==> config.mk <==
export PLATFORM = ihp-sg13g2
export DESIGN_NAME = pipe_stage_reg
export DESIGN_NICKNAME = d
export VERILOG_FILES = /design/src/rtl/pipe_pkg.sv /design/src/rtl/sat_counter.sv /design/src/rtl/pipe_stage_reg.sv
export SDC_FILE = /design/constraint.sdc
export NUM_CORES = 1
export LEC_CHECK = 0
export CORE_ASPECT_RATIO = 1.4
export CORE_MARGIN = 22
export CORE_UTILIZATION = 60
export DETAILED_ROUTE_END_ITERATION = 16
export DONT_BUFFER_PORTS = 1
export PLACE_DENSITY = 0.81
export SLEW_MARGIN = 20
export SYNTH_ARGS = -nofsm -noshare
export SYNTH_HDL_FRONTEND = slang
export SYNTH_SLANG_ARGS = --single-unit
==> constraint.sdc <==
create_clock -name clk -period 1.65 [get_ports clk]
set_input_delay 0.33 -clock clk [delete_from_list [all_inputs] [get_ports clk]]
set_output_delay 0.33 -clock clk [all_outputs]
set_load 0.03 [all_outputs]
==> src/rtl/pipe_pkg.sv <==
// Shared definitions for the pipeline stage register slice.
// Provides the stage-action encoding, stall-bit polarity names and a
// saturating-increment helper used by the performance counters.
package pipe_pkg;

    // Action taken by the stage register on the last clock edge
    typedef enum logic [1:0] {
        ST_PASS   = 2'b00,
        ST_BUBBLE = 2'b01,
        ST_HOLD   = 2'b10,
        ST_CLEAR  = 2'b11
    } stage_e;

    // Polarity of the ctrl stall bits
    localparam logic Stop   = 1'b1;
    localparam logic NoStop = 1'b0;

    // Widest counter the helper supports
    localparam int unsigned SAT_MAX_W = 64;

    // Increment v, sticking at the all-ones value of a w-bit counter
    function automatic logic [SAT_MAX_W-1:0] sat_inc(
        input logic [SAT_MAX_W-1:0] v,
        input int unsigned          w
    );
        logic [SAT_MAX_W-1:0] top;
        top = {SAT_MAX_W{1'b1}} >> (SAT_MAX_W - w);
        return (v >= top) ? v : v + SAT_MAX_W'(1);
    endfunction

endpackage

==> src/rtl/sat_counter.sv <==
// Saturating up-counter with synchronous clear.
// Ports:
//   clk   - clock
//   rst_n - synchronous active-low reset, clears q
//   clr   - synchronous clear, wins over inc
//   inc   - count enable, +1 per edge, sticks at all-ones
//   q     - registered count
module sat_counter
    import pipe_pkg::*;
#(
    parameter int unsigned W = 16
) (
    input  logic         clk,
    input  logic         rst_n,
    input  logic         clr,
    input  logic         inc,
    output logic [W-1:0] q
);

    logic [W-1:0] q_nxt;

    // Next count: clear beats increment
    always_comb begin
        q_nxt = q;
        if (clr) begin
            q_nxt = '0;
        end else if (inc) begin
            q_nxt = W'(sat_inc(SAT_MAX_W'(q), W));
        end
    end

    // Count register
    always_ff @(posedge clk) begin
        if (!rst_n) begin
            q <= '0;
        end else begin
            q <= q_nxt;
        end
    end

endmodule

==> src/rtl/pipe_stage_reg.sv <==
// Parametrised inter-stage pipeline register for the 5-stage MIPS core.
// Carries a payload, a multi-cycle carry field and an iteration count,
// and supports flush, bubble insertion and hold. Also reports the action
// taken each edge and keeps bubble/hold performance counters plus a
// sticky stall-timeout watchdog.
// Ports:
//   clk, rst_n             - clock, synchronous active-low reset
//   flush                  - clears the stage (overrides stalls)
//   stall_cur, stall_nxt   - ctrl stall bits of feeding / downstream stage
//   in_valid, in_payload   - upstream instruction
//   in_carry, in_cnt       - multi-cycle temp and iteration index
//   perf_clr               - clears counters and watchdog
//   out_*                  - registered stage contents
//   stage_state            - action on last edge (PASS/BUBBLE/HOLD/CLEAR)
//   bubble_cnt, hold_run   - saturating bubble count, current hold run
//   hold_timeout           - sticky watchdog flag
module pipe_stage_reg
    import pipe_pkg::*;
#(
    parameter int unsigned PAYLOAD_W = 32,
    parameter int unsigned CARRY_W   = 64,
    parameter int unsigned CNT_W     = 2,
    parameter int unsigned PERF_W    = 16,
    parameter int unsigned HOLD_MAX  = 255
) (
    input  logic                 clk,
    input  logic                 rst_n,
    input  logic                 flush,
    input  logic                 stall_cur,
    input  logic                 stall_nxt,
    input  logic                 in_valid,
    input  logic [PAYLOAD_W-1:0] in_payload,
    input  logic [CARRY_W-1:0]   in_carry,
    input  logic [CNT_W-1:0]     in_cnt,
    input  logic                 perf_clr,
    output logic                 out_valid,
    output logic [PAYLOAD_W-1:0] out_payload,
    output logic [CARRY_W-1:0]   out_carry,
    output logic [CNT_W-1:0]     out_cnt,
    output logic [1:0]           stage_state,
    output logic [PERF_W-1:0]    bubble_cnt,
    output logic [PERF_W-1:0]    hold_run,
    output logic                 hold_timeout
);

    stage_e                 state_q;
    stage_e                 state_nxt;
    logic                   valid_nxt;
    logic [PAYLOAD_W-1:0]   payload_nxt;
    logic [CARRY_W-1:0]     carry_nxt;
    logic [CNT_W-1:0]       cnt_nxt;
    logic                   is_bubble_c;
    logic                   is_hold_c;
    logic [PERF_W-1:0]      hold_run_nxt_c;
    logic                   timeout_nxt;

    // Action select and stage contents for the coming edge
    always_comb begin
        state_nxt   = ST_PASS;
        valid_nxt   = out_valid;
        payload_nxt = out_payload;
        carry_nxt   = out_carry;
        cnt_nxt     = out_cnt;
        if (flush) begin
            state_nxt   = ST_CLEAR;
            valid_nxt   = 1'b0;
            payload_nxt = '0;
            carry_nxt   = '0;
            cnt_nxt     = '0;
        end else if (stall_cur == Stop && stall_nxt == NoStop) begin
            // Downstream runs on: emit a bubble but keep the multi-cycle state
            state_nxt   = ST_BUBBLE;
            valid_nxt   = 1'b0;
            payload_nxt = '0;
            carry_nxt   = in_carry;
            cnt_nxt     = in_cnt;
        end else if (stall_cur == Stop) begin
            state_nxt = ST_HOLD;
        end else begin
            state_nxt   = ST_PASS;
            valid_nxt   = in_valid;
            payload_nxt = in_payload;
            carry_nxt   = '0;
            cnt_nxt     = '0;
        end
    end

    assign is_bubble_c = (state_nxt == ST_BUBBLE);
    assign is_hold_c   = (state_nxt == ST_HOLD);

    // Mirror of the hold counter's next value, needed to trip the watchdog
    // on the same edge the run reaches HOLD_MAX
    always_comb begin
        hold_run_nxt_c = '0;
        if (!perf_clr && is_hold_c) begin
            hold_run_nxt_c = PERF_W'(sat_inc(SAT_MAX_W'(hold_run), PERF_W));
        end
    end

    // Sticky watchdog: clear beats trip
    always_comb begin
        timeout_nxt = hold_timeout;
        if (perf_clr) begin
            timeout_nxt = 1'b0;
        end else if (hold_run_nxt_c == PERF_W'(HOLD_MAX)) begin
            timeout_nxt = 1'b1;
        end
    end

    // Stage state and contents registers
    always_ff @(posedge clk) begin
        if (!rst_n) begin
            state_q      <= ST_CLEAR;
            out_valid    <= 1'b0;
            out_payload  <= '0;
            out_carry    <= '0;
            out_cnt      <= '0;
            hold_timeout <= 1'b0;
        end else begin
            state_q      <= state_nxt;
            out_valid    <= valid_nxt;
            out_payload  <= payload_nxt;
            out_carry    <= carry_nxt;
            out_cnt      <= cnt_nxt;
            hold_timeout <= timeout_nxt;
        end
    end

    assign stage_state = state_q;

    // Bubble counter survives flush; only perf_clr or reset clears it
    sat_counter #(
        .W (PERF_W)
    ) u_bubble_cnt (
        .clk   (clk),
        .rst_n (rst_n),
        .clr   (perf_clr),
        .inc   (is_bubble_c),
        .q     (bubble_cnt)
    );

    // Hold run length restarts on any non-HOLD edge
    sat_counter #(
        .W (PERF_W)
    ) u_hold_run (
        .clk   (clk),
        .rst_n (rst_n),
        .clr   (perf_clr | ~is_hold_c),
        .inc   (is_hold_c),
        .q     (hold_run)
    );

endmodule

==> results of run 1 <==
-- per-stage QoR --
stage	total power [mW]	hold WS, ns	instances	cell area, um^2	setup slack (ns)
final	8.79	0.100	814	13400	0.287
after global routing	9.01	0.103	814	13400	0.177
after CTS	8.81	0.104	814	13400	0.290
after detailed placement	4.76	0.385	759	11900	0.229
after global placement	4.75	0.373	759	11900	0.314
after floorplan	4.76	0.373	764	12000	0.323
-- worst max-delay path, cell delays in order (launching register included) --
cell,delay [ns]
dfrbpq_1,0.28
nand2_1,0.18
nor4_2,0.16
nand4_1,0.30
buf_1,0.23
a21oi_2,0.08
-- final cells by class --
| cell class | instances | area [um^2] | area share [%] |
|---|---|---|---|
| Clock buffer | 49 | 1500 | 11.2 |
| Inverter | 13 | 70.8 | 0.527 |
| Sequential cell | 134 | 6560 | 48.8 |
| Clock inverter | 6 | 32.7 | 0.243 |
| Multi-Input combinational cell | 437 | 3990 | 29.7 |
| Tie cell | 134 | 973 | 7.24 |
| Timing Repair Buffer | 41 | 303 | 2.25 |
-- registers in the layout, summed over array words and instances (netlist names) --
name / cells
hold_timeout: 1
out_carry: 64
out_cnt: 2
out_payload: 32
out_valid: 1
stage_state: 2
u_bubble_cnt.q: 16
u_hold_run.q: 16
-- cell families after synthesis --
logic type | Yosys count | synth area share [%]
AOI/OAI and AO/OA | 130 | 11.4
other | 1 | 0.0660
DFF | 134 | 59.7
and+or+nand+nor | 292 | 22.8
xor gates and xnor gates | 14 | 1.85
muxes | 1 | 0.165
buffers and inverters | 59 | 3.99
-- layout by cell type, fill, tap and decap left out --
cell,Yosys,final
a21o_1,4,4
a21oi_1,110,110
a21oi_2,10,10
a221oi_1,2,2
and2_1,7,7
and3_1,4,4
and4_1,2,2
buf_1,41,38
buf_16,0,16
buf_2,2,3
buf_8,1,33
dfrbpq_1,134,134
inv_1,13,19
mux2_1,1,1
nand2_1,16,16
nand2b_1,3,3
nand3_1,11,11
nand4_1,11,11
nor2_1,115,115
nor2b_1,103,103
nor3_1,9,9
nor3_2,1,1
nor4_1,5,5
nor4_2,2,2
o21ai_1,4,4
or2_2,1,1
or4_1,2,2
tiehi,1,134
xnor2_1,9,9
xor2_1,5,5
-- layer usage --
metal | GRT usage, % | wire, um | up-vias
Metal1 | - | - | 2429
Metal2 | 28.0 | 13900 | 2225
Metal3 | 14.6 | 10400 | 117
Metal4 | 0.142 | 488 | 2
Metal5 | 0 | 2 | -
-- worst min-delay path by stage --
stage                     slack, ns  cells past startpoint          startpoint            endpoint
final                          0.10                      3           stall_nxt       out_carry[27]
after global routing           0.10                      2           stall_cur     out_payload[23]
after CTS                      0.10                      2           stall_cur     out_payload[15]
after detailed placement       0.38                      2  u_bubble_cnt.q[13]  u_bubble_cnt.q[15]
after global placement         0.37                      2  u_bubble_cnt.q[13]  u_bubble_cnt.q[15]
after floorplan                0.37                      2        out_carry[0]        out_carry[0]
-- power breakdown --
| group | internal, mW | switching, mW | total [mW] |
|---|---|---|---|
| Combinational | 0.0842 | 0.121 | 0.206 |
| Clock | 2.88 | 1.17 | 4.05 |
| Sequential | 4.46 | 0.0740 | 4.54 |
| Total | 7.43 | 1.37 | 8.79 |
==> reports/qor.yml, run 1 <==
clocking:
  cts_made_buffers: 49
  cts_setup_buffers: 0
  clockRootBuffer: "buf_8"
  cts_hold_buf: 0
  numClockSinks: 134
  cts_tree: "built"
  cts.htree.levels: 5
  clkTransAtPathRegs_ns: 0.02
  clockBufferDepth: 3
  clock_latency_ns: 0.36
  ctsResizeCount: 0
timing:
  slew_headroom_pct: 87.6
  fin_crit_sh_pct: 82.6
  slew_violations: 0
  max_freq_mhz: 734
  setup_viol: 0
  drv_fanout: 1
  timing.final.crit_period_ns: 1.36
  worst_slew_pin_slew_ns: 0.310
  tns_ns: 0
  finalClockSkew_ns: 0.00638
  rsz0062_at_grt: "false"
  hold_viol: 0
worst_setup_path:
  cp-endpoint: "u_hold_run.q[9]"
  ff2ff_path_depth: 5
  critical_path.max_fanout: 6
  worstPathArrival_ns: 1.60
  rrSetupSlack_ns: 0.29
  endpoint_kind: "register"
  rr_endpoint: "u_hold_run.q[9]"
  r2r-start: "u_hold_run.q[4]"
  cp-start-kind: "register"
  cp.required_ns: 1.88
  crit_start: "u_hold_run.q[4]"
  path_class: "reg2reg"
placement:
  dp_hpwl_um: 18800
  io_buffers: 0
  routabilityCongestion: 0.632
logic_synthesis:
  synth_cells: 631
  synthFlopType: "dfrbpq_1"
  yosysSeqAreaShare_pct: 59.7
  synthMostInstantiatedCell: "dfrbpq_1"
  syn_area_um2: 11000
  synth_seq_cells: 134
  synth_warnings: 1
  synth.largest_area_cell: "dfrbpq_1"
  syn_avg_cell_area_um2: 17.4
  synth.top_cells.by_count: "dfrbpq_1 (134), nor2_1 (115), a21oi_1 (110)"
  synth_area_leaders: "dfrbpq_1 (60%), a21oi_1 (9.1%), nor2b_1 (8.5%), nor2_1 (7.6%), buf_1 (2.7%)"
  synth_top_area_share_pct: 59.7
  synthDistinctLibCells: 30
routing:
  dr.pass1.iters: 6
  ant_nets: 0
  dr_total_vias: 4773
  wirelength_um: 24700
  drt_iter0_markers: 295
  viasPerCell: 5.86
  drc_errors: 0
  avgRoutedWirePerCell_um: 30.4
layout:
  area_growth_pct: 22.1
  post-route-util_pct: 74.1
  antenna_cells: 0
  drive_gt1_share_pct: 8.11
  nets: 915
  fillCellCount: 726
floorplan:
  n_tap_cell: 0
  die_width_um: 158
  fp.dieArea_um2: 32400
  io_pins: 239
  rows: 42
  core_um2: 18100
  fp.dieH_um: 204
  start_util_pct: 60.7
global_route:
  grtUsageTotal_pct: 10.3
  grt_first_pass_wirelength_um: 36500
  antenna_found_initial: 0
  grt-ovfl-total: 0
  grt_pass1_vias: 4597
  grt_max_degree: 136
outcome:
  status: "finished with violations"
  violations: "fanout limit"
power:
  ir_drop_mv: 6.55
  p_leak_nw: 390
  powerDensity_nw_per_um2: 654
hold_path:
  worstHoldPathType: "in2reg"
run:
  drv_cap: 0
No activity file was read; power rests on OpenSTA's default activity.
==> run 2, diff against run 1 <==
Clock period 1.65 ns to 1.38 ns, I/O delays scaled along.
==> run 2 against run 1 <==
The flow still finishes with violations (fanout limit). Maximum frequency up 7.3%. Cell count up 2.1%. Hold slack worse by 0.055 ns. Sequential share of layout area down 0.53 points. Sequential power up 19%. Via count down 0.29%. Critical path type unchanged. Largest cell class unchanged. Highest routed layer is now Metal4.
==> reports/qor.yml, run 2 (synthesized netlist as in run 1, its figures left out) <==
placement:
  io_buffers: 0
  dp_slack_ns: 0.0395
  dp_hpwl_um: 19000
  dp_cells: 776
  routabilityCongestion: 0.629
layout:
  drive_gt1_share_pct: 8.54
  area_growth_pct: 23.5
  final_cell_mix: "dfrbpq_1 (134), tiehi (134), nor2_1 (115)"
  nets: 932
  final_cells: 831
  top_regs: "out_carry x64, out_payload x32"
  regMostFlops: "out_carry"
  largest_reg_flops: 64
  antenna_cells: 0
floorplan:
  n_tap_cell: 0
  core_um2: 18100
  fp.dieArea_um2: 32400
  start_util_pct: 60.7
  io_pins: 239
  die_width_um: 158
  fp.dieH_um: 204
  rows: 42
power:
  p_leak_nw: 374
  ir_drop_mv: 13.8
  powerDensity_nw_per_um2: 772
  finalPower_mw: 10.5
worst_setup_path:
  cp_slowest_cell: "or4_1"
  critical-path-max-stage-delay_ns: 0.28
  path_class: "reg2reg"
  path_buf_inv: 0
  path_cells: "nand4_1 > or4_1 > nor4_2 > and4_1 > nor3_1"
  worstPathArrival_ns: 1.51
  cp.required_ns: 1.62
  endpoint_kind: "register"
  path_delay_family: "simple AND/OR/NAND/NOR gates"
  rrSetupSlack_ns: 0.11
  cp-start-kind: "register"
  critical_path.max_fanout: 6
timing:
  tns_ns: 0
  max_freq_mhz: 787
  setup_slack_ns: 0.109
  slew_violations: 0
  slew_headroom_pct: 88.3
  drv_fanout: 1
  rsz0062_at_grt: "false"
  whs_ns: 0.0454
  setup_viol: 0
  finalClockSkew_ns: 0.00555
  timing.final.crit_period_ns: 1.27
  hold_viol: 0
  worst_slew_pin_slew_ns: 0.293
  fin_crit_sh_pct: 92.1
clocking:
  cts.htree.levels: 5
  clockBufferDepth: 3
  cts_setup_buffers: 0
  clkTransAtPathRegs_ns: 0.02
  cts_made_buffers: 49
  numClockSinks: 134
  clockRootBuffer: "buf_8"
  cts_tree: "built"
  clock_latency_ns: 0.36
  cts_hold_buf: 0
  ctsResizeCount: 0
global_route:
  grt_max_degree: 136
  grt_first_pass_wirelength_um: 36200
  use_metal3_pct: 14.6
  grtUsageTotal_pct: 10.1
  grt-ovfl-total: 0
  antenna_found_initial: 0
  top_usage_layer: "Metal2"
  grt_pass1_vias: 4549
  metal4_usage_pct: 0.170
  metal2_usage_pct: 27.4
routing:
  viasPerCell: 5.73
  avgRoutedWirePerCell_um: 29.5
  drc_errors: 0
  dr_total_vias: 4759
  dr.pass1.iters: 4
  drt_iter0_markers: 309
  wirelength_um: 24500
  ant_nets: 0
run:
  drv_cap: 0
outcome:
  status: "finished with violations"
  violations: "fanout limit"
hold_path:
  worstHoldPathType: "in2reg"
run 2: cell count changes in the layout (fill, tap and decap cells not counted):
cell | before | now
buf_2 | 3 | 5
buf_1 | 38 | 50
buf_4 | 0 | 3
run 2: power breakdown:
group	switching, mW	internal, mW
Combinational	0.144	0.104
Clock	1.38	3.44
Sequential	0.0871	5.34
run 2: layout make-up:
type                            instances  area, um^2
Clock inverter                          6        32.7
Fill cell                             746        4550
Clock buffer                           49        1500
Inverter                               13        70.8
Sequential cell                       134        6560
Multi-Input combinational cell        437        3990
Tie cell                              134         973
Timing Repair Buffer                   58         452
run 2: metal layers:
metal	routed length, um	up-vias
Metal1	-	2470
Metal2	13500	2159
Metal3	10200	130
Metal4	762	0
Metal5	0	-
run 2: through the flow:
step	cell area [um^2]	util, %
final	13600	74.9
after global routing	13600	74.9
after CTS	13600	74.9
after detailed placement	12100	66.4
after global placement	12100	66.4
after floorplan	12000	-
run 2: final timing paths:
path                           from                 end  depth (start not counted)
setup / recovery  u_bubble_cnt.q[3]  u_bubble_cnt.q[14]                          5
hold / removal            stall_cur     out_payload[17]                          2
setup reg to reg  u_bubble_cnt.q[3]  u_bubble_cnt.q[14]                          5
hold reg to reg   u_bubble_cnt.q[7]   u_bubble_cnt.q[7]                          2
==> run 3, diff against run 2 <==
Settings changed: SLEW_MARGIN 20 to 25.
Clock period 1.38 ns to 1.4 ns, I/O delays scaled along.
==> run 3 against run 2 <==
The flow still finishes with violations (fanout limit). Cell count shrank 0.36%. Power is 1.5% lower. Sequential share of layout area about the same. Clock power shrank 2%. Wire length increased by 0.53%. Via count fell by 1.5%. Non-clock buffer count is 3 lower. First-iteration DRC count fell by 9.7%. Critical endpoint is now u_bubble_cnt.q[10].
==> reports/qor.yml, run 3 (synthesized netlist as in run 1, its figures left out) <==
layout:
  area_growth_pct: 23.4
  top_regs: "out_carry x64, out_payload x32"
  largest_reg_flops: 64
  fillCellCount: 766
  final_area_um2: 13600
  post-route-util_pct: 74.9
  drive_gt1_share_pct: 8.82
  nets: 929
  final_cell_mix: "dfrbpq_1 (134), tiehi (134), nor2_1 (115)"
  regMostFlops: "out_carry"
  antenna_cells: 0
routing:
  drt_iter0_markers: 279
  viasPerCell: 5.66
  dr.pass1.iters: 4
  drc_errors: 0
  ant_nets: 0
  avgRoutedWirePerCell_um: 29.8
  dr_total_vias: 4687
  wirelength_um: 24600
global_route:
  grtUsageTotal_pct: 10.1
  grt-ovfl-total: 0
  antenna_found_initial: 0
  grt_pass1_vias: 4560
  grt_max_degree: 136
  grt_first_pass_wirelength_um: 35900
run:
  drv_cap: 0
power:
  ir_drop_mv: 11.0
  sequentialPowerShare_pct: 51.7
  p_sw_mw: 1.58
  p_sw_share_pct: 15.3
  pwr-share-clk_pct: 45.9
  p_leak_nw: 371
  p_int_mw: 8.75
  powerDensity_nw_per_um2: 761
  combPwrFrac_pct: 2.4
floorplan:
  io_pins: 239
  die_width_um: 158
  core_um2: 18100
  n_tap_cell: 0
  fp.dieArea_um2: 32400
  start_util_pct: 60.7
  rows: 42
  fp.dieH_um: 204
placement:
  placed_area_um2: 12000
  routabilityCongestion: 0.630
  dp_slack_ns: 0.0631
  io_buffers: 0
  dp_hpwl_um: 19000
worst_setup_path:
  path_buf_inv: 1
  path_cells: "buf_1 > nand3_1 > nor3_1 > nor3_2 > a21o_1 > a21oi_1"
  cp_slowest_cell: "nand3_1"
  path_class: "reg2reg"
  endpoint_kind: "register"
  cp.required_ns: 1.63
  r2r-start: "u_bubble_cnt.q[14]"
  path_delay_family: "simple AND/OR/NAND/NOR gates"
  critical-path-max-stage-delay_ns: 0.23
  crit_start: "u_bubble_cnt.q[14]"
  cp-start-kind: "register"
  critical_path.max_fanout: 7
  worstPathArrival_ns: 1.52
timing:
  timing.final.crit_period_ns: 1.29
  worst_slew_pin_slew_ns: 0.273
  tns_ns: 0
  setup_viol: 0
  drv_fanout: 1
  max_freq_mhz: 777
  fin_crit_sh_pct: 92.0
  finalClockSkew_ns: 0.00640
  hold_viol: 0
  setup_slack_ns: 0.112
  slew_violations: 0
  slew_headroom_pct: 89.1
  rsz0062_at_grt: "false"
clocking:
  clkTransAtPathRegs_ns: 0.02
  clockRootBuffer: "buf_8"
  cts_setup_buffers: 0
  numClockSinks: 134
  clock_latency_ns: 0.36
  cts_hold_buf: 0
  ctsResizeCount: 0
  cts_tree: "built"
  cts_made_buffers: 49
  cts.htree.levels: 5
  clockBufferDepth: 3
outcome:
  violations: "fanout limit"
  status: "finished with violations"
hold_path:
  worstHoldPathType: "in2reg"
  worstHoldStart: "stall_cur"
## run 3: cell count changes in the layout (fill, tap and decap cells not counted)
| cell | previous run | this run |
|---|---|---|
| buf_1 | 50 | 45 |
| buf_4 | 3 | 5 |
## run 3: worst reg2reg max path, stage by stage, from the launching register on
cell and delay [ns]:
dfrbpq_1 0.19, buf_1 0.21, nand3_1 0.23, nor3_1 0.20, nor3_2 0.13, a21o_1 0.14, a21oi_1 0.06
## run 3: worst paths after layout
check / slack [ns] / cells after the start / to
worst max register to register: 0.11 / 6 / u_bubble_cnt.q[10]
worst min register to register: 0.34 / 2 / u_bubble_cnt.q[7]
worst min-delay path: 0.05 / 2 / out_payload[2]
worst max-delay path: 0.11 / 6 / u_bubble_cnt.q[10]
## run 3: cell type report
| class | count | area [um^2] | area share [%] |
|---|---|---|---|
| tie | 134 | 973 | 7.16 |
| timing repair buffer | 55 | 445 | 3.27 |
| clock inverter | 6 | 32.7 | 0.240 |
| inverter | 13 | 70.8 | 0.521 |
| sequential | 134 | 6560 | 48.3 |
| clock buffer | 49 | 1500 | 11.1 |
| multi-input combinational | 437 | 3990 | 29.4 |
## run 3: per-layer routing
layer / global-route usage (%) / vias to the layer above / routed length (um)
Metal2: 27.4 / 2108 / 13800
Metal5: 0 / - / 0
Metal4: 0.411 / 0 / 639
Metal1: - / 2463 / -
Metal3: 14.5 / 116 / 10200
## run 3: power groups by stage
stage | Clock, mW | Sequential [mW] | Combinational, mW
after detailed placement | 0 | 5.39 | 0.229
after global placement | 0 | 5.39 | 0.220
after CTS | 4.78 | 5.35 | 0.235
after floorplan | 0 | 5.37 | 0.236
final | 4.74 | 5.35 | 0.245
after global routing | 4.96 | 5.35 | 0.276
## run 3: per-stage QoR
| stage | hold slack [ns] | power (mW) | std cells |
|---|---|---|---|
| 6_report | 0.0496 | 10.3 | 828 |
| 5_1_grt | 0.0433 | 10.6 | 828 |
| 4_1_cts | 0.0478 | 10.4 | 828 |
| 3_5_place_dp | 0.328 | 5.62 | 773 |
| 3_3_place_gp | 0.325 | 5.61 | 773 |
| 2_1_floorplan | 0.373 | 5.61 | 764 |
